### config.mk
export PLATFORM = ihp-sg13g2
export DESIGN_NAME = pio_cmd_responder
export DESIGN_NICKNAME = d
export VERILOG_FILES = /design/src/rtl/pio_cmd_pkg.sv /design/src/rtl/pio_cmd_decode.sv /design/src/rtl/pio_cmd_responder.sv
export SDC_FILE = /design/constraint.sdc
export NUM_CORES = 1
export LEC_CHECK = 0
export BUFFER_PORTS_ARGS = -buffer_cell sg13g2_buf_2
export CORE_MARGIN = 20
export CORE_UTILIZATION = 35
export DETAILED_ROUTE_END_ITERATION = 12
export SLEW_MARGIN = 10
export SYNTH_ARGS = -nofsm -noshare
export SYNTH_HDL_FRONTEND = slang
export SYNTH_HIERARCHICAL = 1
export SYNTH_SLANG_ARGS = --single-unit
### constraint.sdc
create_clock -name clk -period 1.2 [get_ports clk]
set_clock_uncertainty 0.1 [all_clocks]
set_input_delay 0.06 -clock clk [delete_from_list [all_inputs] [get_ports clk]]
set_output_delay 0.06 -clock clk [all_outputs]
set_load 0.02 [all_outputs]
### src/rtl/pio_cmd_pkg.sv
// Shared definitions for the HPS-to-fabric PIO command responder.
// Holds the opcode and FSM state encodings, the pio_status bit positions
// and the bit layout of the 29-bit instruction word.
package pio_cmd_pkg;

  // Instruction word layout: [2:0] opcode, [19:3] addr, [27:20] data, [28] reserved.
  localparam int unsigned INSTR_W  = 29;
  localparam int unsigned OP_LSB   = 0;
  localparam int unsigned OP_MSB   = 2;
  localparam int unsigned ADDR_LSB = 3;
  localparam int unsigned ADDR_MSB = 19;
  localparam int unsigned DATA_LSB = 20;
  localparam int unsigned DATA_MSB = 27;
  localparam int unsigned RSVD_BIT = 28;

  // pio_status bit positions.
  localparam int unsigned ST_ERR  = 3;
  localparam int unsigned ST_DONE = 2;
  localparam int unsigned ST_MAX  = 1;
  localparam int unsigned ST_MIN  = 0;

  typedef enum logic [2:0] {
    OpNop     = 3'd0,
    OpLoad    = 3'd1,
    OpStore   = 3'd2,
    OpZoomIn  = 3'd3,
    OpZoomOut = 3'd4,
    OpZoomRst = 3'd5,
    OpIll6    = 3'd6,
    OpIll7    = 3'd7
  } opcode_e;

  typedef enum logic [2:0] {
    StIdle   = 3'd0,
    StDecode = 3'd1,
    StIssue  = 3'd2,
    StWait   = 3'd3,
    StDone   = 3'd4
  } state_e;

endpackage

### src/rtl/pio_cmd_decode.sv
// Combinational decoder for a latched PIO instruction.
// Extracts opcode/addr/data, checks legality (opcode range, LOAD/STORE
// address range, zoom saturation) and computes the zoom level that a
// local op would leave behind.
// Ports:
//   instr_i    - latched instruction word, reserved bit stripped
//   zoom_i     - current zoom level
//   op_o       - opcode field
//   addr_o     - address field
//   data_o     - data field
//   zoom_o     - zoom level after executing the op (== zoom_i unless a legal zoom op)
//   is_local_o - op completes without the pixel engine (includes all rejected ops)
//   err_o      - op is illegal
module pio_cmd_decode
  import pio_cmd_pkg::*;
#(
  parameter int unsigned OPCODE_W   = 3,
  parameter int unsigned ADDR_W     = 17,
  parameter int unsigned DATA_W     = 8,
  parameter int unsigned ADDR_LIMIT = 76800,
  parameter int unsigned ZOOM_MAX   = 3,
  localparam int unsigned ZOOM_W    = $clog2(ZOOM_MAX + 1)
) (
  input  logic [DATA_MSB:0]   instr_i,
  input  logic [ZOOM_W-1:0]   zoom_i,
  output logic [OPCODE_W-1:0] op_o,
  output logic [ADDR_W-1:0]   addr_o,
  output logic [DATA_W-1:0]   data_o,
  output logic [ZOOM_W-1:0]   zoom_o,
  output logic                is_local_o,
  output logic                err_o
);

  opcode_e op;

  assign op_o   = instr_i[OP_MSB:OP_LSB];
  assign addr_o = instr_i[ADDR_MSB:ADDR_LSB];
  assign data_o = instr_i[DATA_MSB:DATA_LSB];
  assign op     = opcode_e'(op_o);

  always_comb begin
    zoom_o     = zoom_i;
    is_local_o = 1'b1;
    err_o      = 1'b0;
    unique case (op)
      OpNop: ;
      OpLoad, OpStore: begin
        // Out-of-frame accesses are rejected here and never reach the engine.
        if (32'(addr_o) >= ADDR_LIMIT) begin
          err_o = 1'b1;
        end else begin
          is_local_o = 1'b0;
        end
      end
      OpZoomIn: begin
        if (zoom_i == ZOOM_W'(ZOOM_MAX)) err_o = 1'b1;
        else                              zoom_o = zoom_i + 1'b1;
      end
      OpZoomOut: begin
        if (zoom_i == '0) err_o = 1'b1;
        else              zoom_o = zoom_i - 1'b1;
      end
      OpZoomRst: zoom_o = '0;
      default:   err_o  = 1'b1;
    endcase
  end

endmodule

### src/rtl/pio_cmd_responder.sv
// FPGA-side responder for the HPS-to-fabric PIO command channel.
// Captures an instruction on a rising edge of start, decodes it, executes
// zoom ops locally and dispatches LOAD/STORE to the pixel engine over a
// valid/ready channel, then reports done/error/zoom limits to the HPS.
// Optional engine watchdog: define PIO_CMD_TIMEOUT_EN.
// Ports:
//   clk, reset_n        - clock, asynchronous active-low reset
//   pio_instruction     - instruction word from the HPS
//   pio_control         - [0] start (level), [1] clear
//   pio_status          - [3] error, [2] done, [1] zoom_max, [0] zoom_min
//   cmd_valid/cmd_ready - command handshake to the pixel engine
//   cmd_op/addr/data    - command fields, stable while cmd_valid is high
//   cmd_zoom            - current zoom level
//   rsp_valid/rsp_error - engine completion pulse and its error flag
module pio_cmd_responder
  import pio_cmd_pkg::*;
#(
  parameter int unsigned OPCODE_W       = 3,
  parameter int unsigned ADDR_W         = 17,
  parameter int unsigned DATA_W         = 8,
  parameter int unsigned ADDR_LIMIT     = 76800,
  parameter int unsigned ZOOM_MAX       = 3,
  parameter int unsigned TIMEOUT_CYCLES = 1024,
  localparam int unsigned ZOOM_W        = $clog2(ZOOM_MAX + 1)
) (
  input  logic                clk,
  input  logic                reset_n,
  input  logic [INSTR_W-1:0]  pio_instruction,
  input  logic [1:0]          pio_control,
  output logic [3:0]          pio_status,
  output logic                cmd_valid,
  input  logic                cmd_ready,
  output logic [OPCODE_W-1:0] cmd_op,
  output logic [ADDR_W-1:0]   cmd_addr,
  output logic [DATA_W-1:0]   cmd_data,
  output logic [ZOOM_W-1:0]   cmd_zoom,
  input  logic                rsp_valid,
  input  logic                rsp_error
);

  state_e            state_q, state_d;
  logic              start_q;
  logic [DATA_MSB:0] instr_q, instr_d;
  logic [ZOOM_W-1:0] zoom_q, zoom_d;
  logic              err_q, err_d;

  logic              start, clear, start_edge;
  logic              timeout_hit;
  logic [ZOOM_W-1:0] dec_zoom;
  logic              dec_is_local, dec_err;

  // The reserved instruction bit carries no meaning.
  logic unused_rsvd;
  assign unused_rsvd = pio_instruction[RSVD_BIT];

  assign start      = pio_control[0];
  assign clear      = pio_control[1];
  assign start_edge = start & ~start_q;

  pio_cmd_decode #(
    .OPCODE_W  (OPCODE_W),
    .ADDR_W    (ADDR_W),
    .DATA_W    (DATA_W),
    .ADDR_LIMIT(ADDR_LIMIT),
    .ZOOM_MAX  (ZOOM_MAX)
  ) u_decode (
    .instr_i   (instr_q),
    .zoom_i    (zoom_q),
    .op_o      (cmd_op),
    .addr_o    (cmd_addr),
    .data_o    (cmd_data),
    .zoom_o    (dec_zoom),
    .is_local_o(dec_is_local),
    .err_o     (dec_err)
  );

`ifdef PIO_CMD_TIMEOUT_EN
  localparam int unsigned TMO_W = $clog2(TIMEOUT_CYCLES + 1);
  logic [TMO_W-1:0] tmo_q, tmo_d;

  always_comb begin
    tmo_d = tmo_q;
    if (state_q == StDecode) begin
      tmo_d = '0;
    end else if (state_q == StIssue || state_q == StWait) begin
      tmo_d = tmo_q + 1'b1;
    end
  end

  always_ff @(posedge clk or negedge reset_n) begin
    if (!reset_n) tmo_q <= '0;
    else          tmo_q <= tmo_d;
  end

  // tmo_q counts cycles already spent in ISSUE/WAIT; fire during the last allowed one.
  assign timeout_hit = (state_q == StIssue || state_q == StWait) &&
                       (tmo_q == TMO_W'(TIMEOUT_CYCLES - 1));
`else
  logic unused_timeout;
  assign unused_timeout = (TIMEOUT_CYCLES == 0);
  assign timeout_hit    = 1'b0;
`endif

  // State register.
  always_ff @(posedge clk or negedge reset_n) begin
    if (!reset_n) state_q <= StIdle;
    else          state_q <= state_d;
  end

  // Next-state logic.
  always_comb begin
    state_d = state_q;
    unique case (state_q)
      StIdle:   if (start_edge) state_d = StDecode;
      StDecode: state_d = dec_is_local ? StDone : StIssue;
      StIssue:  if (cmd_ready) state_d = StWait;
      StWait:   if (rsp_valid) state_d = StDone;
      StDone:   if (!start) state_d = StIdle;
      default:  state_d = StIdle;
    endcase
    if (timeout_hit) state_d = StDone;
    if (clear)       state_d = StIdle;
  end

  // Outputs. Clear and timeout withdraw cmd_valid in the same cycle so the
  // engine never accepts a command the responder is abandoning.
  always_comb begin
    cmd_valid           = (state_q == StIssue) && !clear && !timeout_hit;
    pio_status          = '0;
    pio_status[ST_ERR]  = err_q;
    pio_status[ST_DONE] = (state_q == StDone);
    pio_status[ST_MAX]  = (zoom_q == ZOOM_W'(ZOOM_MAX));
    pio_status[ST_MIN]  = (zoom_q == '0);
    cmd_zoom            = zoom_q;
  end

  // Datapath next-state: instruction latch, zoom level, sticky error.
  always_comb begin
    instr_d = instr_q;
    zoom_d  = zoom_q;
    err_d   = err_q;
    if (state_q == StIdle && start_edge) begin
      instr_d = pio_instruction[DATA_MSB:0];
      err_d   = 1'b0;
    end
    if (state_q == StDecode) begin
      zoom_d = dec_zoom;
      err_d  = dec_err;
    end
    if (state_q == StWait && rsp_valid) err_d = rsp_error;
    if (timeout_hit) err_d = 1'b1;
    if (clear) begin
      instr_d = instr_q;
      zoom_d  = zoom_q;
      err_d   = 1'b0;
    end
  end

  always_ff @(posedge clk or negedge reset_n) begin
    if (!reset_n) begin
      start_q <= 1'b0;
      instr_q <= '0;
      zoom_q  <= '0;
      err_q   <= 1'b0;
    end else begin
      // start_q tracks start even during clear so a held start cannot retrigger.
      start_q <= start;
      instr_q <= instr_d;
      zoom_q  <= zoom_d;
      err_q   <= err_d;
    end
  end

endmodule

### ihp-sg13g2_excerpts/config.mk
# Some lines of ihp-sg13g2/config.mk
# A value set with ?= is a default, which the design's own settings replace.
export DONT_USE_CELLS += \
sg13g2_lgcp_1 \
sg13g2_sighold \
sg13g2_slgcp_1 \
sg13g2_dfrbp_2
export IO_PLACER_V ?= Metal2
export IO_PLACER_H ?= Metal3
export CORE_MARGIN ?= 17.5
export PLACE_DENSITY ?= 0.65
export MIN_ROUTING_LAYER    ?= Metal2
export MAX_ROUTING_LAYER    ?= Metal5
### ihp-sg13g2_excerpts/tech.lef
# Some lines of ihp-sg13g2/lef/sg13g2_tech.lef
LAYER Metal1
  TYPE ROUTING ;
  DIRECTION HORIZONTAL ;
  PITCH 0.42 ;
  WIDTH 0.16 ;
END Metal1
LAYER Metal2
  TYPE ROUTING ;
  DIRECTION VERTICAL ;
  PITCH 0.48 ;
  WIDTH 0.20 ;
END Metal2
LAYER Metal3
  TYPE ROUTING ;
  DIRECTION HORIZONTAL ;
  PITCH 0.42 ;
  WIDTH 0.20 ;
END Metal3
LAYER Metal4
  TYPE ROUTING ;
  DIRECTION VERTICAL ;
  PITCH 0.48 ;
  WIDTH 0.20 ;
END Metal4
LAYER Metal5
  TYPE ROUTING ;
  DIRECTION HORIZONTAL ;
  PITCH 0.42 ;
  WIDTH 0.20 ;
END Metal5
# Some lines of ihp-sg13g2/lef/sg13g2_stdcell.lef
SITE CoreSite
  CLASS CORE ;
  SIZE 0.48 BY 3.78 ;
END CoreSite
### ihp-sg13g2_excerpts/setRC.tcl
# Some lines of ihp-sg13g2/setRC.tcl
# Resistance in kohm and capacitance in pF, per um of wire. Final timing uses extracted values instead.
set_layer_rc -layer Metal2 -resistance 2.53519E-03 -capacitance 1.69121E-04
set_layer_rc -layer Metal3 -resistance 1.54329E-03 -capacitance 1.82832E-04
set_layer_rc -layer Metal4 -resistance 6.31424E-04 -capacitance 1.66454E-04
set_layer_rc -layer Metal5 -resistance 6.84051E-04 -capacitance 8.57431E-05
set_wire_rc -signal -resistance 2.07259E-03 -capacitance 1.73072E-04
set_wire_rc -clock -resistance 2.48603E-03 -capacitance 1.44812E-04
### ihp-sg13g2_excerpts/cells.lib
/* An excerpt, not the whole library; the values are those that the flow read. Cells: for some kinds
   of gate, the type with the most total area after synthesis of the first run. It also covers part
   of the worst setup path after layout of the first run. Delay tables are given for some arcs of
   that path. Of an arc's conditions, only those that set its delay on the path are kept. Other
   cells, attributes and tables are omitted. */
/* ihp-sg13g2/lib/sg13g2_stdcell_typ_1p20V_25C.lib */
library (sg13g2_stdcell_typ_1p20V_25C) {
  delay_model : table_lookup;
  capacitive_load_unit (1,pf);
  leakage_power_unit : "1pW";
  time_unit : "1ns";
  voltage_unit : "1V";
  nom_temperature : 25;
  nom_voltage : 1.2;
  operating_conditions (sg13g2_stdcell_typ_1p20V_25C) {
    process : 1;
    temperature : 25;
    voltage : 1.2;
  }
  lu_table_template (TIMING_DELAY_7x7ds1) {
    variable_1 : input_net_transition;
    variable_2 : total_output_net_capacitance;
  }
  cell (sg13g2_buf_1) {
    area : 7.2576;
    cell_leakage_power : 110.317;
    pin (X) {
      direction : "output";
      function : "A";
      max_capacitance : 0.3;
    }
    pin (A) {
      direction : "input";
      capacitance : 0.00226339;
      rise_capacitance : 0.00229273;
      fall_capacitance : 0.00223405;
    }
  }
  cell (sg13g2_dfrbpq_1) {
    area : 48.9888;
    cell_leakage_power : 510.516;
    pin (Q) {
      direction : "output";
      function : "IQ";
      max_capacitance : 0.3;
    }
    pin (CLK) {
      direction : "input";
      capacitance : 0.00276968;
      rise_capacitance : 0.00296935;
      fall_capacitance : 0.00253673;
    }
    pin (D) {
      direction : "input";
      capacitance : 0.00141962;
      rise_capacitance : 0.00140953;
      fall_capacitance : 0.00142972;
    }
    pin (RESET_B) {
      direction : "input";
      capacitance : 0.00508666;
      rise_capacitance : 0.00509659;
      fall_capacitance : 0.00507838;
    }
    ff (IQ,IQN) {
      clear : "RESET_B'";
      clocked_on : "CLK";
      next_state : "D";
    }
  }
  cell (sg13g2_dlygate4sd3_1) {
    area : 16.3296;
    pin (X) {
      direction : "output";
      function : "A";
      max_capacitance : 0.3;
      timing () {
        related_pin : "A";
        timing_sense : positive_unate;
        timing_type : combinational;
        cell_fall (TIMING_DELAY_7x7ds1) {
          index_1 ("0.0186, 0.0966, 0.174, 0.3294, 0.6408, 1.263, 2.5074");
          index_2 ("0.001, 0.0234, 0.039, 0.0648, 0.108, 0.18, 0.3");
          values ( \
            "0.35893, 0.437052, 0.476526, 0.536837, 0.634141, 0.794506, 1.061", \
            "0.402075, 0.480173, 0.51913, 0.579847, 0.677245, 0.837373, 1.10383", \
            "0.438218, 0.516379, 0.555918, 0.616099, 0.71346, 0.873871, 1.14025", \
            "0.499116, 0.577275, 0.61644, 0.677031, 0.774362, 0.93469, 1.20117", \
            "0.593103, 0.671387, 0.710501, 0.770994, 0.868489, 1.02876, 1.29527", \
            "0.727564, 0.805561, 0.84478, 0.905353, 1.00285, 1.16316, 1.42966", \
            "0.90967, 0.988401, 1.02775, 1.08858, 1.18601, 1.34632, 1.61288" \
          );
        }
      }
    }
    pin (A) {
      direction : "input";
      capacitance : 0.00150175;
      rise_capacitance : 0.00148316;
      fall_capacitance : 0.00152035;
    }
  }
  cell (sg13g2_inv_1) {
    area : 5.4432;
    cell_leakage_power : 63.0032;
    pin (Y) {
      direction : "output";
      function : "!(A)";
      max_capacitance : 0.3;
    }
    pin (A) {
      direction : "input";
      capacitance : 0.00286745;
      rise_capacitance : 0.0029192;
      fall_capacitance : 0.00281571;
    }
  }
  cell (sg13g2_mux2_1) {
    area : 18.144;
    cell_leakage_power : 246.339;
    pin (X) {
      direction : "output";
      function : "(!S*A0)+(S*A1)";
      max_capacitance : 0.3;
      timing () {
        related_pin : "S";
        timing_sense : negative_unate;
        timing_type : combinational;
        when : "(A0 * !A1)";
        cell_rise (TIMING_DELAY_7x7ds1) {
          index_1 ("0.0186, 0.0966, 0.174, 0.3294, 0.6408, 1.263, 2.5074");
          index_2 ("0.001, 0.0234, 0.039, 0.0648, 0.108, 0.18, 0.3");
          values ( \
            "0.115562, 0.184804, 0.228487, 0.300162, 0.420002, 0.619189, 0.950864", \
            "0.148863, 0.218209, 0.261906, 0.333675, 0.453421, 0.652689, 0.984593", \
            "0.169573, 0.238893, 0.282511, 0.354227, 0.473924, 0.673092, 1.00505", \
            "0.198968, 0.268352, 0.312032, 0.383808, 0.503451, 0.702602, 1.03451", \
            "0.239616, 0.309238, 0.352924, 0.424786, 0.544443, 0.743686, 1.07545", \
            "0.291374, 0.361519, 0.405289, 0.477068, 0.596893, 0.796155, 1.12786", \
            "0.354329, 0.426147, 0.46997, 0.541779, 0.661602, 0.861093, 1.19323" \
          );
        }
      }
    }
    pin (A0) {
      direction : "input";
      capacitance : 0.00278055;
      rise_capacitance : 0.00282301;
      fall_capacitance : 0.00273808;
    }
    pin (A1) {
      direction : "input";
      capacitance : 0.00288461;
      rise_capacitance : 0.0029269;
      fall_capacitance : 0.00284232;
    }
    pin (S) {
      direction : "input";
      capacitance : 0.00505031;
      rise_capacitance : 0.00509659;
      fall_capacitance : 0.00500403;
    }
  }
  cell (sg13g2_o21ai_1) {
    area : 9.072;
    cell_leakage_power : 126.64;
    pin (Y) {
      direction : "output";
      function : "!((A1+A2)*B1)";
      max_capacitance : 0.3;
    }
    pin (A1) {
      direction : "input";
      capacitance : 0.00337155;
      rise_capacitance : 0.00346418;
      fall_capacitance : 0.00327892;
    }
    pin (A2) {
      direction : "input";
      capacitance : 0.0033406;
      rise_capacitance : 0.00352754;
      fall_capacitance : 0.00315366;
    }
    pin (B1) {
      direction : "input";
      capacitance : 0.00320963;
      rise_capacitance : 0.00329962;
      fall_capacitance : 0.00311964;
    }
  }
}
# The excerpt's cells in the synthesized netlist of the first run
# lib_cell n total_area_um2
set synth_cells_by_type {}
lappend synth_cells_by_type {dfrbpq_1 35 1714.6}
lappend synth_cells_by_type {mux2_1 32 580.6}
lappend synth_cells_by_type {buf_1 29 210.5}
lappend synth_cells_by_type {o21ai_1 7 63.5}
lappend synth_cells_by_type {inv_1 8 43.5}
lappend synth_cells_by_type {{types not in the excerpt (21)} 45 478.9}
lappend synth_cells_by_type {{all cells} 156 3091.6}

# Worst setup path after layout of the first run, arc by arc
# With extracted wires. A load is pins plus wire; the timer also models wire resistance, so a delay can differ from the table's value at that load.
dict set report layout_launch {
  path_kind {input -> register}
  port_arrival_ns 0.0600
}
# lib_cell pins edge_in_out wire_delay_in_ns in_slew_ns load_cap_pF arc_delay_ns
set layout_arcs {}
lappend layout_arcs {dlygate4sd3_1 {A -> X} {fall -> fall} 0.0000 0.0000 0.0051 0.3629}
lappend layout_arcs {buf_2 {A -> X} {fall -> fall} 0.0000 0.0426 0.0252 0.1048}
lappend layout_arcs {nor2_2 {B -> Y} {fall -> rise} 0.0004 0.0507 0.0127 0.0781}
lappend layout_arcs {nand4_1 {A -> Y} {rise -> fall} 0.0002 0.0722 0.0108 0.1558}
lappend layout_arcs {buf_2 {A -> X} {fall -> fall} 0.0001 0.1527 0.0162 0.1358}
lappend layout_arcs {buf_2 {A -> X} {fall -> fall} 0.0001 0.0407 0.0284 0.1081}
lappend layout_arcs {mux2_1 {S -> X} {fall -> rise} 0.0003 0.0555 0.0045 0.1421}
dict set report layout_capture {
  arrival_time_ns 1.1487
  required_time_ns 1.2063
  path_slack_ns 0.0576
}

==> flow_summary.toml, run 1 <==
[detailed_routing]
wl_um = 6490
drt-initial-drc-count = 81
via_per_inst = 5.07
drc = 0
wl_per_cell_um = 24.8
drtAntennaViolNets = 0
num_vias = 1328
firstDrtPassIters = 4

[cells_and_area]
multi_input_area_sq_mm = 0.00106
n_antenna_cell = 0
layout.nets = 295
area_growth_pct = 40.3
drive_gt1_share_pct = 33.2
fin_cells = 262
seq_area_sq_mm = 0.00171
final.fill_count = 498

[power_and_ir_drop]
p_comb_share_pct = 35.9
clockPowerShare_pct = 11.8
p_int_w = 0.00347
p_sw_share_pct = 27.9
p_leak_nw = 290
ir_drop_v = 0.0109
seqPwrFrac_pct = 52.4
powerDensity_mw_per_mm2 = 1110
p_sw_w = 0.00135

[global_route]
globalRouteOverflowTotal = 0
grt_max_degree = 9
grt_pass1_vias = 1447
antenna_found_initial = 0
grt_usage_pct = 5.15
grt_pass1_wl_um = 9630

[flow_run]
maxCapViolCount = 0

[sta]
drv_fanout = 0
drv_slew = 0
max_freq_ghz = 0.875
hold_violations = 0
timing.final.ws_setup_ns = 0.0576
rsz0062_at_grt = "no"
period_share_pct = 95.2
worstMarginPinSlew_ns = 0.224
fin_setup_tns_ns = 0
timing.slew.headroom_pct = 91.1
period_needed_ns = 1.14
setup_violations = 0

[worst_setup_path]
rrSetupSlack_ns = 0.09
cp-startpoint = "pio_control[1]"
cp-end-kind = "flop"
crit_fanout = 6
r2r-end = "instr_q[16]$_DFFE_PN0P_"
crit_arrival_ns = 1.15
worstSetupStartpointType = "input port"
required_ns = 1.21
crit_type = "input port to flop"
rr_startpoint = "state_q[0]$_DFFE_PN0P_"
cp-endpoint = "instr_q[16]$_DFFE_PN0P_"
ff2ff_path_depth = 5

[status]
status = "complete, no violations"

[placement]
portBuffers = 69
hpwlAfterDp_um = 4970
place_inst = 209
dpl_worst_slack_ns = 0.0797
routabilityCongestion = 0.510

[clock_network]
clock_sinks = 35
cts_tree = "built"
clk_pin_slew_ns = 0.04
cts_buffer_depth = 2
clk_latency_ns = 0.23
cts_made_buffers = 9
cts_max_level = 3
cts_root_buf = "buf_4"

[yosys]
syn_area_sq_mm = 0.00309
yosys_warnings = 4
ys_ff_latch = 35
yosysSeqAreaShare_pct = 55.5
syn_nets = 192
synth.distinct_cells = 26
syn_area_per_cell_sq_um = 19.8
synthCells = 156

[floorplanning]
die_w_um = 134
start_util_pct = 36.4
die_h_um = 134
core-area_sq_mm = 0.00849
nWellTaps = 0
boundaryPins = 71
dieArea_sq_mm = 0.0180
core.rowCount = 24

[min_path]
min_path_type = "input port to flop"
## worst max-delay path, cell delays in order
cell	delay, ns
dlygate4sd3_1	0.36
buf_2	0.10
nor2_2	0.08
nand4_1	0.16
buf_2	0.14
buf_2	0.11
mux2_1	0.14
## layout make-up
| cell class | instances | area share (%) |
|---|---|---|
| inverter | 8 | 1.00 |
| sequential | 35 | 39.5 |
| clock buffer | 9 | 3.01 |
| multi-input combinational | 81 | 24.5 |
| timing repair buffer | 124 | 31.3 |
| clock inverter | 5 | 0.628 |
## registers in the layout, indices dropped and copies added, names as in the netlist
name and count:
state_q 3, start_q 1, cmd_zoom 2, err_q 1
instr_q 28
## what timing repair did
item,4_1_cts,5_1_grt
hold buffers,34,0
endpoints found under the hold margin,36,0
setup buffers,0,5
endpoints found under the setup margin,0,18
gates resized for setup,0,2
## per-layer routing
layer | up-vias | wire length (um) | GRT usage (%)
Metal1 | 745 | - | -
Metal5 | - | 0 | 0
Metal3 | 17 | 2680 | 7.73
Metal4 | 0 | 40 | 0
Metal2 | 566 | 3770 | 13.6
## worst min-delay path by stage
| stage | slack [ns] | cells past startpoint | start | endpoint |
|---|---|---|---|---|
| after floorplan | -0.008 | 0 | pio_control[0] | start_q$_DFF_PN0_ |
| after global placement | 0.08 | 1 | pio_control[0] | start_q$_DFF_PN0_ |
| after detailed placement | 0.09 | 1 | pio_control[0] | start_q$_DFF_PN0_ |
| after CTS | 0.005 | 4 | rsp_error | err_q$_DFFE_PN0P_ |
| after global routing | 0.02 | 4 | rsp_error | err_q$_DFFE_PN0P_ |
| final | 0.01 | 4 | rsp_error | err_q$_DFFE_PN0P_ |
## cell families after synthesis
group	after synthesis	synth area share (%)
muxes	32	18.8
DFF	35	55.5
and+or+nand+nor	32	9.86
AOI/OAI and AO/OA	16	5.22
buffers and inverters	40	10.2
xor gates and xnor gates	1	0.470
## cell usage after synthesis
library cell / instances / area share [%]
a21o_1: 1 / 0.41
a21oi_1: 3 / 0.88
a221oi_1: 1 / 0.47
a22oi_1: 4 / 1.4
and2_1: 3 / 0.88
and3_1: 1 / 0.41
buf_1: 29 / 6.8
buf_4: 1 / 0.47
buf_8: 2 / 1.5
dfrbpq_1: 35 / 55
inv_1: 8 / 1.4
mux2_1: 32 / 19
nand2_1: 3 / 0.70
nand2b_1: 3 / 0.88
nand3_1: 4 / 1.2
nand4_1: 3 / 1.1
nor2_1: 4 / 0.94
nor2_2: 2 / 0.70
nor2b_1: 3 / 0.88
nor2b_2: 1 / 0.41
nor3_1: 1 / 0.29
nor3_2: 1 / 0.53
nor4_1: 2 / 0.70
o21ai_1: 7 / 2.1
or2_1: 1 / 0.29
xor2_1: 1 / 0.47
## power groups by stage
stage / Sequential (W) / Combinational (W) / Clock [W]
final: 0.00252 / 0.00173 / 0.000566
after global routing: 0.00258 / 0.00187 / 0.000625
after CTS: 0.00254 / 0.00174 / 0.000584
after detailed placement: 0.00254 / 0.00167 / 0
after global placement: 0.00253 / 0.00164 / 0
after floorplan: 0.00253 / 0.00118 / 0
## per-stage QoR
step | hold WS, ns | cell area, sq um | util (%) | power, W
6_report | 0.0139 | 4340 | 51.1 | 0.00482
3_5_place_dp | 0.0856 | 3580 | 42.2 | 0.00421
5_1_grt | 0.0156 | 4340 | 51.1 | 0.00507
3_3_place_gp | 0.0827 | 3580 | 42.2 | 0.00417
4_1_cts | 0.00452 | 4300 | 50.6 | 0.00486
2_1_floorplan | -0.00777 | 3090 | - | 0.00371
## cells in the final DEF, fill, tap and decap left out
master / instances
buf_4: 12
xor2_1: 1
buf_2: 71
nor2_1: 4
dlygate4sd3_1: 34
o21ai_1: 7
nand2_1: 3
nor2_2: 2
nor4_1: 2
buf_1: 16
a21o_1: 1
and3_1: 1
nand3_1: 4
nand4_1: 3
dfrbpq_1: 35
or2_1: 1
a221oi_1: 1
inv_1: 13
nor2b_2: 1
mux2_1: 32
nor3_2: 1
nor3_1: 1
and2_1: 3
a21oi_1: 3
nand2b_1: 3
nor2b_1: 3
a22oi_1: 4
No activity file was read; power rests on OpenSTA's default activity.
==> inputs of run 2 (changes only) <==
--- a/config.mk
+++ b/config.mk
@@ -9,6 +9,7 @@
 export CORE_MARGIN = 20
 export CORE_UTILIZATION = 35
 export DETAILED_ROUTE_END_ITERATION = 12
+export PLACE_DENSITY = 0.63
 export SLEW_MARGIN = 10
 export SYNTH_ARGS = -nofsm -noshare
 export SYNTH_HDL_FRONTEND = slang
==> flow_summary.toml, run 2 (synthesis gave the netlist of run 1 again) <==
[sta]
period_share_pct = 97.1
rsz0062_at_grt = "no"
timing.slew.headroom_pct = 91.3
max_freq_ghz = 0.858
period_needed_ns = 1.17
fin_setup_tns_ns = 0
drv_fanout = 0
setup_violations = 0
drv_slew = 0
worstMarginPinSlew_ns = 0.219
hold_violations = 0

[min_path]
hp-start = "rsp_error"
whs_endpoint = "err_q$_DFFE_PN0P_"
whs_path_depth = 4
min_path_type = "input port to flop"

[floorplanning]
dieArea_sq_mm = 0.0180
die_w_um = 134
start_util_pct = 36.4
die_h_um = 134
core-area_sq_mm = 0.00849
nWellTaps = 0
core.rowCount = 24
boundaryPins = 71

[global_route]
grt_busiest_layer = "Metal2"
use_metal4_pct = 0.187
grt_usage_pct = 5.22
antenna_found_initial = 0
grt_pass1_vias = 1479
globalRouteOverflowTotal = 0
grt_pass1_wl_um = 9870
grt_max_degree = 9
grtUsagemetal2_pct = 14.2
use_metal3_pct = 7.39

[worst_setup_path]
worstSetupStartpointType = "input port"
cp-startpoint = "pio_control[1]"
cp-end-kind = "flop"
rrSetupSlack_ns = 0.10
ff2ff_path_depth = 5
cp_cell_sequence = "dlygate4sd3_1 -> buf_2 -> nor2_2 -> nand4_1 -> buf_4 -> buf_1 -> mux2_1"
critical_path.top_delay_family = "buffers and inverters"
crit_fanout = 7
critical-path-max-stage-delay_ns = 0.36
cp_num_buf_inv = 4
crit_path_top_delay_cell = "dlygate4sd3_1"
rr_startpoint = "state_q[0]$_DFFE_PN0P_"
required_ns = 1.20
crit_type = "input port to flop"
crit_arrival_ns = 1.16
r2r-end = "instr_q[24]$_DFFE_PN0P_"

[cells_and_area]
drive_gt1_share_pct = 35.8
final_common_cell = "buf_2"
n_antenna_cell = 0
layout.nets = 290
area_growth_pct = 38.4
final.fill_count = 468
final_cell_mix = "73 x buf_2, 32 x mux2_1, 32 x dfrbpq_1, 32 x dlygate4sd3_1, 13 x buf_1"
postLayoutCellArea_sq_mm = 0.00428
largest_register = "instr_q"
largest_reg_flops = 28

[detailed_routing]
firstDrtPassIters = 4
num_vias = 1336
drc = 0
wl_um = 6580
via_per_inst = 5.20
wl_per_cell_um = 25.6
drtAntennaViolNets = 0
drt-initial-drc-count = 81

[placement]
routabilityCongestion = 0.552
portBuffers = 69
postPlaceCellArea_sq_mm = 0.00359
hpwlAfterDp_um = 4890

[power_and_ir_drop]
p_leak_nw = 299
seqPwrFrac_pct = 53.0
ir_drop_v = 0.00432
p_comb_share_pct = 35.3
clockPowerShare_pct = 11.6
powerDensity_mw_per_mm2 = 1130
p_int_w = 0.00346
p_sw_w = 0.00137
p_sw_share_pct = 28.3

[clock_network]
clk_pin_slew_ns = 0.04
cts_made_buffers = 9
clock_sinks = 35
clk_latency_ns = 0.22
cts_tree = "built"
cts_max_level = 3
cts_root_buf = "buf_4"
cts_buffer_depth = 2

[status]
status = "complete, no violations"

[flow_run]
maxCapViolCount = 0
## run 2: cell types whose count changed in the layout (fill, tap and decap cells not counted)
| cell | delta |
|---|---|
| buf_1 | -3 |
| buf_2 | +2 |
| buf_4 | -2 |
| dfrbpq_1 | -3 |
| dfrbpq_2 | +3 |
| dlygate4sd3_1 | -2 |
| inv_1 | -2 |
| inv_2 | +2 |
## run 2: layer usage
layer | share of wire [%] | up-vias | routed length, um
Metal1 | - | 738 | -
Metal2 | 58 | 569 | 3810
Metal3 | 40 | 29 | 2620
Metal4 | 2.2 | 0 | 146
Metal5 | 0 | - | 0
## run 2: final cells by class
cell class	count	area, sq um	area share, %
clock buffers	9	131	3.05
clock inverters	5	27.2	0.636
inverters	8	47.2	1.10
multi-input cells	81	1060	24.8
flip-flops and latches	35	1720	40.2
repair buffers	119	1290	30.2
## run 2: how the worst max path moves through the flow
stage          depth (start not counted)                 endpoint  slack [ns]
6_report                               7  instr_q[24]$_DFFE_PN0P_        0.03
5_1_grt                                7  instr_q[24]$_DFFE_PN0P_       0.008
3_5_place_dp                           6        err_q$_DFFE_PN0P_        0.09
4_1_cts                                7   instr_q[0]$_DFFE_PN0P_        0.01
3_3_place_gp                           5   instr_q[0]$_DFFE_PN0P_        0.11
2_1_floorplan                          7        err_q$_DFFE_PN0P_        0.19
## run 2: what timing repair did
item | 4_1_cts | 5_1_grt
endpoints found under the hold margin | 32 | 0
setup buffers | 0 | 0
setup endpoints to repair | 0 | 9
hold buffers | 32 | 0
resized for setup | 0 | 6
## run 2: power groups by stage
stage / Clock [W] / Sequential, W / Combinational [W]
after detailed placement: 0 / 0.00257 / 0.00164
after floorplan: 0 / 0.00253 / 0.00118
final: 0.000562 / 0.00256 / 0.00171
after CTS: 0.000573 / 0.00256 / 0.00171
after global routing: 0.000618 / 0.00261 / 0.00184
after global placement: 0 / 0.00256 / 0.00162
## run 2: worst min-delay path, cell delays in order
cell and delay [ns]:
buf_2 0.06, a22oi_1 0.06, nand2b_1 0.07, a21oi_1 0.05
## run 2: stage by stage
step	setup WS (ns)	utilization, %	hold slack [ns]	instances	power (W)
4_1_cts	0.0116	50.3	0.00582	257	0.00484
3_3_place_gp	0.106	42.3	0.0806	211	0.00418
6_report	0.0348	50.4	0.0168	257	0.00483
5_1_grt	0.00769	50.4	0.0364	257	0.00507
2_1_floorplan	0.188	-	-0.00777	156	0.00371
3_5_place_dp	0.0852	42.3	0.0801	211	0.00421
==> inputs of run 3 (changes only) <==
--- a/config.mk
+++ b/config.mk
@@ -9,7 +9,7 @@
 export CORE_MARGIN = 20
 export CORE_UTILIZATION = 35
 export DETAILED_ROUTE_END_ITERATION = 12
-export PLACE_DENSITY = 0.63
+export PLACE_DENSITY = 0.62
 export SLEW_MARGIN = 10
 export SYNTH_ARGS = -nofsm -noshare
 export SYNTH_HDL_FRONTEND = slang
==> flow_summary.toml, run 3 (synthesis gave the netlist of run 1 again) <==
[global_route]
grt_pass1_wl_um = 9610
globalRouteOverflowTotal = 0
grt_max_degree = 9
grt_usage_pct = 5.15
grt_pass1_vias = 1382
antenna_found_initial = 0

[cells_and_area]
final.fill_count = 477
area_growth_pct = 38.0
layout.nets = 288
largest_register = "instr_q"
final_cell_mix = "70 x buf_2, 35 x dfrbpq_1, 33 x dlygate4sd3_1"
n_antenna_cell = 0
drive_gt1_share_pct = 33.3
final_common_cell = "buf_2"
largest_reg_flops = 28
fin_cells = 255
seq_area_sq_mm = 0.00171
multi_input_area_sq_mm = 0.00106

[floorplanning]
core.rowCount = 24
die_h_um = 134
core-area_sq_mm = 0.00849
nWellTaps = 0
dieArea_sq_mm = 0.0180
boundaryPins = 71
start_util_pct = 36.4
die_w_um = 134

[detailed_routing]
drc = 0
wl_per_cell_um = 26.1
via_per_inst = 5.22
metal4_length_um = 68
num_vias = 1331
drt-initial-drc-count = 70
firstDrtPassIters = 4
metal2_length_um = 3780
metal3RoutedLength_um = 2800
drtAntennaViolNets = 0
maxUsedRoutingLayer = "Metal4"
wl_um = 6650

[worst_setup_path]
ff2ff_path_depth = 7
r2r-end = "err_q$_DFFE_PN0P_"
cp-end-kind = "flop"
required_ns = 1.20
cp_cell_sequence = "dlygate4sd3_1 -> buf_2 -> nor2_2 -> nand4_1 -> buf_4 -> buf_1 -> mux2_1"
cp-startpoint = "pio_control[1]"
crit_arrival_ns = 1.17
rrSetupSlack_ns = 0.10
crit_path_top_delay_cell = "dlygate4sd3_1"
crit_fanout = 7
cp-endpoint = "instr_q[0]$_DFFE_PN0P_"
rr_startpoint = "instr_q[2]$_DFFE_PN0P_"
crit_type = "input port to flop"
critical-path-max-stage-delay_ns = 0.37
worstSetupStartpointType = "input port"

[clock_network]
cts_root_buf = "buf_4"
cts_made_buffers = 9
cts_tree = "built"
clk_pin_slew_ns = 0.04
cts_setup_buffers = 0
clk_latency_ns = 0.22
cts_buffer_depth = 2
cts_max_level = 3
clock_sinks = 35

[flow_run]
maxCapViolCount = 0

[power_and_ir_drop]
p_sw_share_pct = 28.2
ir_drop_v = 0.00578
seqPwrFrac_pct = 53.1
p_int_w = 0.00345
p_leak_nw = 297
p_sw_w = 0.00136
p_comb_share_pct = 35.2
clockPowerShare_pct = 11.6
powerDensity_mw_per_mm2 = 1130

[sta]
timing.final.ws_setup_ns = 0.0282
period_share_pct = 97.7
setup_violations = 0
period_needed_ns = 1.17
drv_fanout = 0
drv_slew = 0
rsz0062_at_grt = "yes"
hold_violations = 0
timing.slew.headroom_pct = 90.8
worstMarginPinSlew_ns = 0.230
max_freq_ghz = 0.853

[placement]
dpl_worst_slack_ns = 0.103
routabilityCongestion = 0.565
hpwlAfterDp_um = 4840
place_inst = 208
portBuffers = 69

[status]
status = "complete, no violations"

[min_path]
min_path_type = "input port to flop"
## run 3: final cells by class
type / count / share of cell area (%)
Sequential cell: 35 / 40.2
Timing Repair Buffer: 117 / 30.2
Multi-Input combinational cell: 81 / 24.9
Clock buffer: 9 / 3.06
Inverter: 8 / 1.02
Clock inverter: 5 / 0.638
## run 3: timing repair
item                                   4_1_cts  5_1_grt
hold buffers                                33        0
resized for setup                            0        1
setup endpoints to repair                    0       21
endpoints found under the hold margin       33        0
## run 3: worst max-delay path, delay by kind of cell
family / cells / cell delay, ns
muxes: 1 / 0.16
buffers and inverters: 4 / 0.75
and+or+nand+nor: 2 / 0.21
## run 3: how the worst min path moves through the flow
| stage | end | cells after the start | slack, ns | startpoint |
|---|---|---|---|---|
| 4_1_cts | state_q[2]$_DFFE_PN0P_ | 5 | 0.15 | cmd_ready |
| 6_report | state_q[2]$_DFFE_PN0P_ | 5 | 0.17 | cmd_ready |
| 2_1_floorplan | start_q$_DFF_PN0_ | 0 | -0.008 | pio_control[0] |
| 3_5_place_dp | start_q$_DFF_PN0_ | 1 | 0.08 | pio_control[0] |
| 5_1_grt | state_q[2]$_DFFE_PN0P_ | 5 | 0.20 | cmd_ready |
| 3_3_place_gp | start_q$_DFF_PN0_ | 1 | 0.08 | pio_control[0] |
## run 3: through the flow
stage | setup TNS, ns | area, sq um | utilization (%) | hold WS (ns) | total power, W
global route | -0.210 | 4270 | 50.3 | 0.197 | 0.00503
global placement | 0 | 3570 | 42.0 | 0.0780 | 0.00418
finish | 0 | 4270 | 50.3 | 0.170 | 0.00480
detailed placement | 0 | 3570 | 42.0 | 0.0802 | 0.00420
floorplan | 0 | 3090 | - | -0.00777 | 0.00371
CTS | 0 | 4260 | 50.2 | 0.151 | 0.00483
## run 3: power by group through the flow
stage	Sequential [W]	Clock [W]	Combinational [W]
2_1_floorplan	0.00253	0	0.00118
3_3_place_gp	0.00257	0	0.00161
3_5_place_dp	0.00258	0	0.00162
4_1_cts	0.00256	0.000576	0.00170
5_1_grt	0.00260	0.000613	0.00182
6_report	0.00255	0.000559	0.00169
## run 3: metal layers
| metal | up-vias | track usage [%] |
|---|---|---|
| Metal5 | - | 0 |
| Metal4 | 0 | 0 |
| Metal3 | 19 | 7.57 |
| Metal2 | 582 | 13.8 |
| Metal1 | 730 | - |
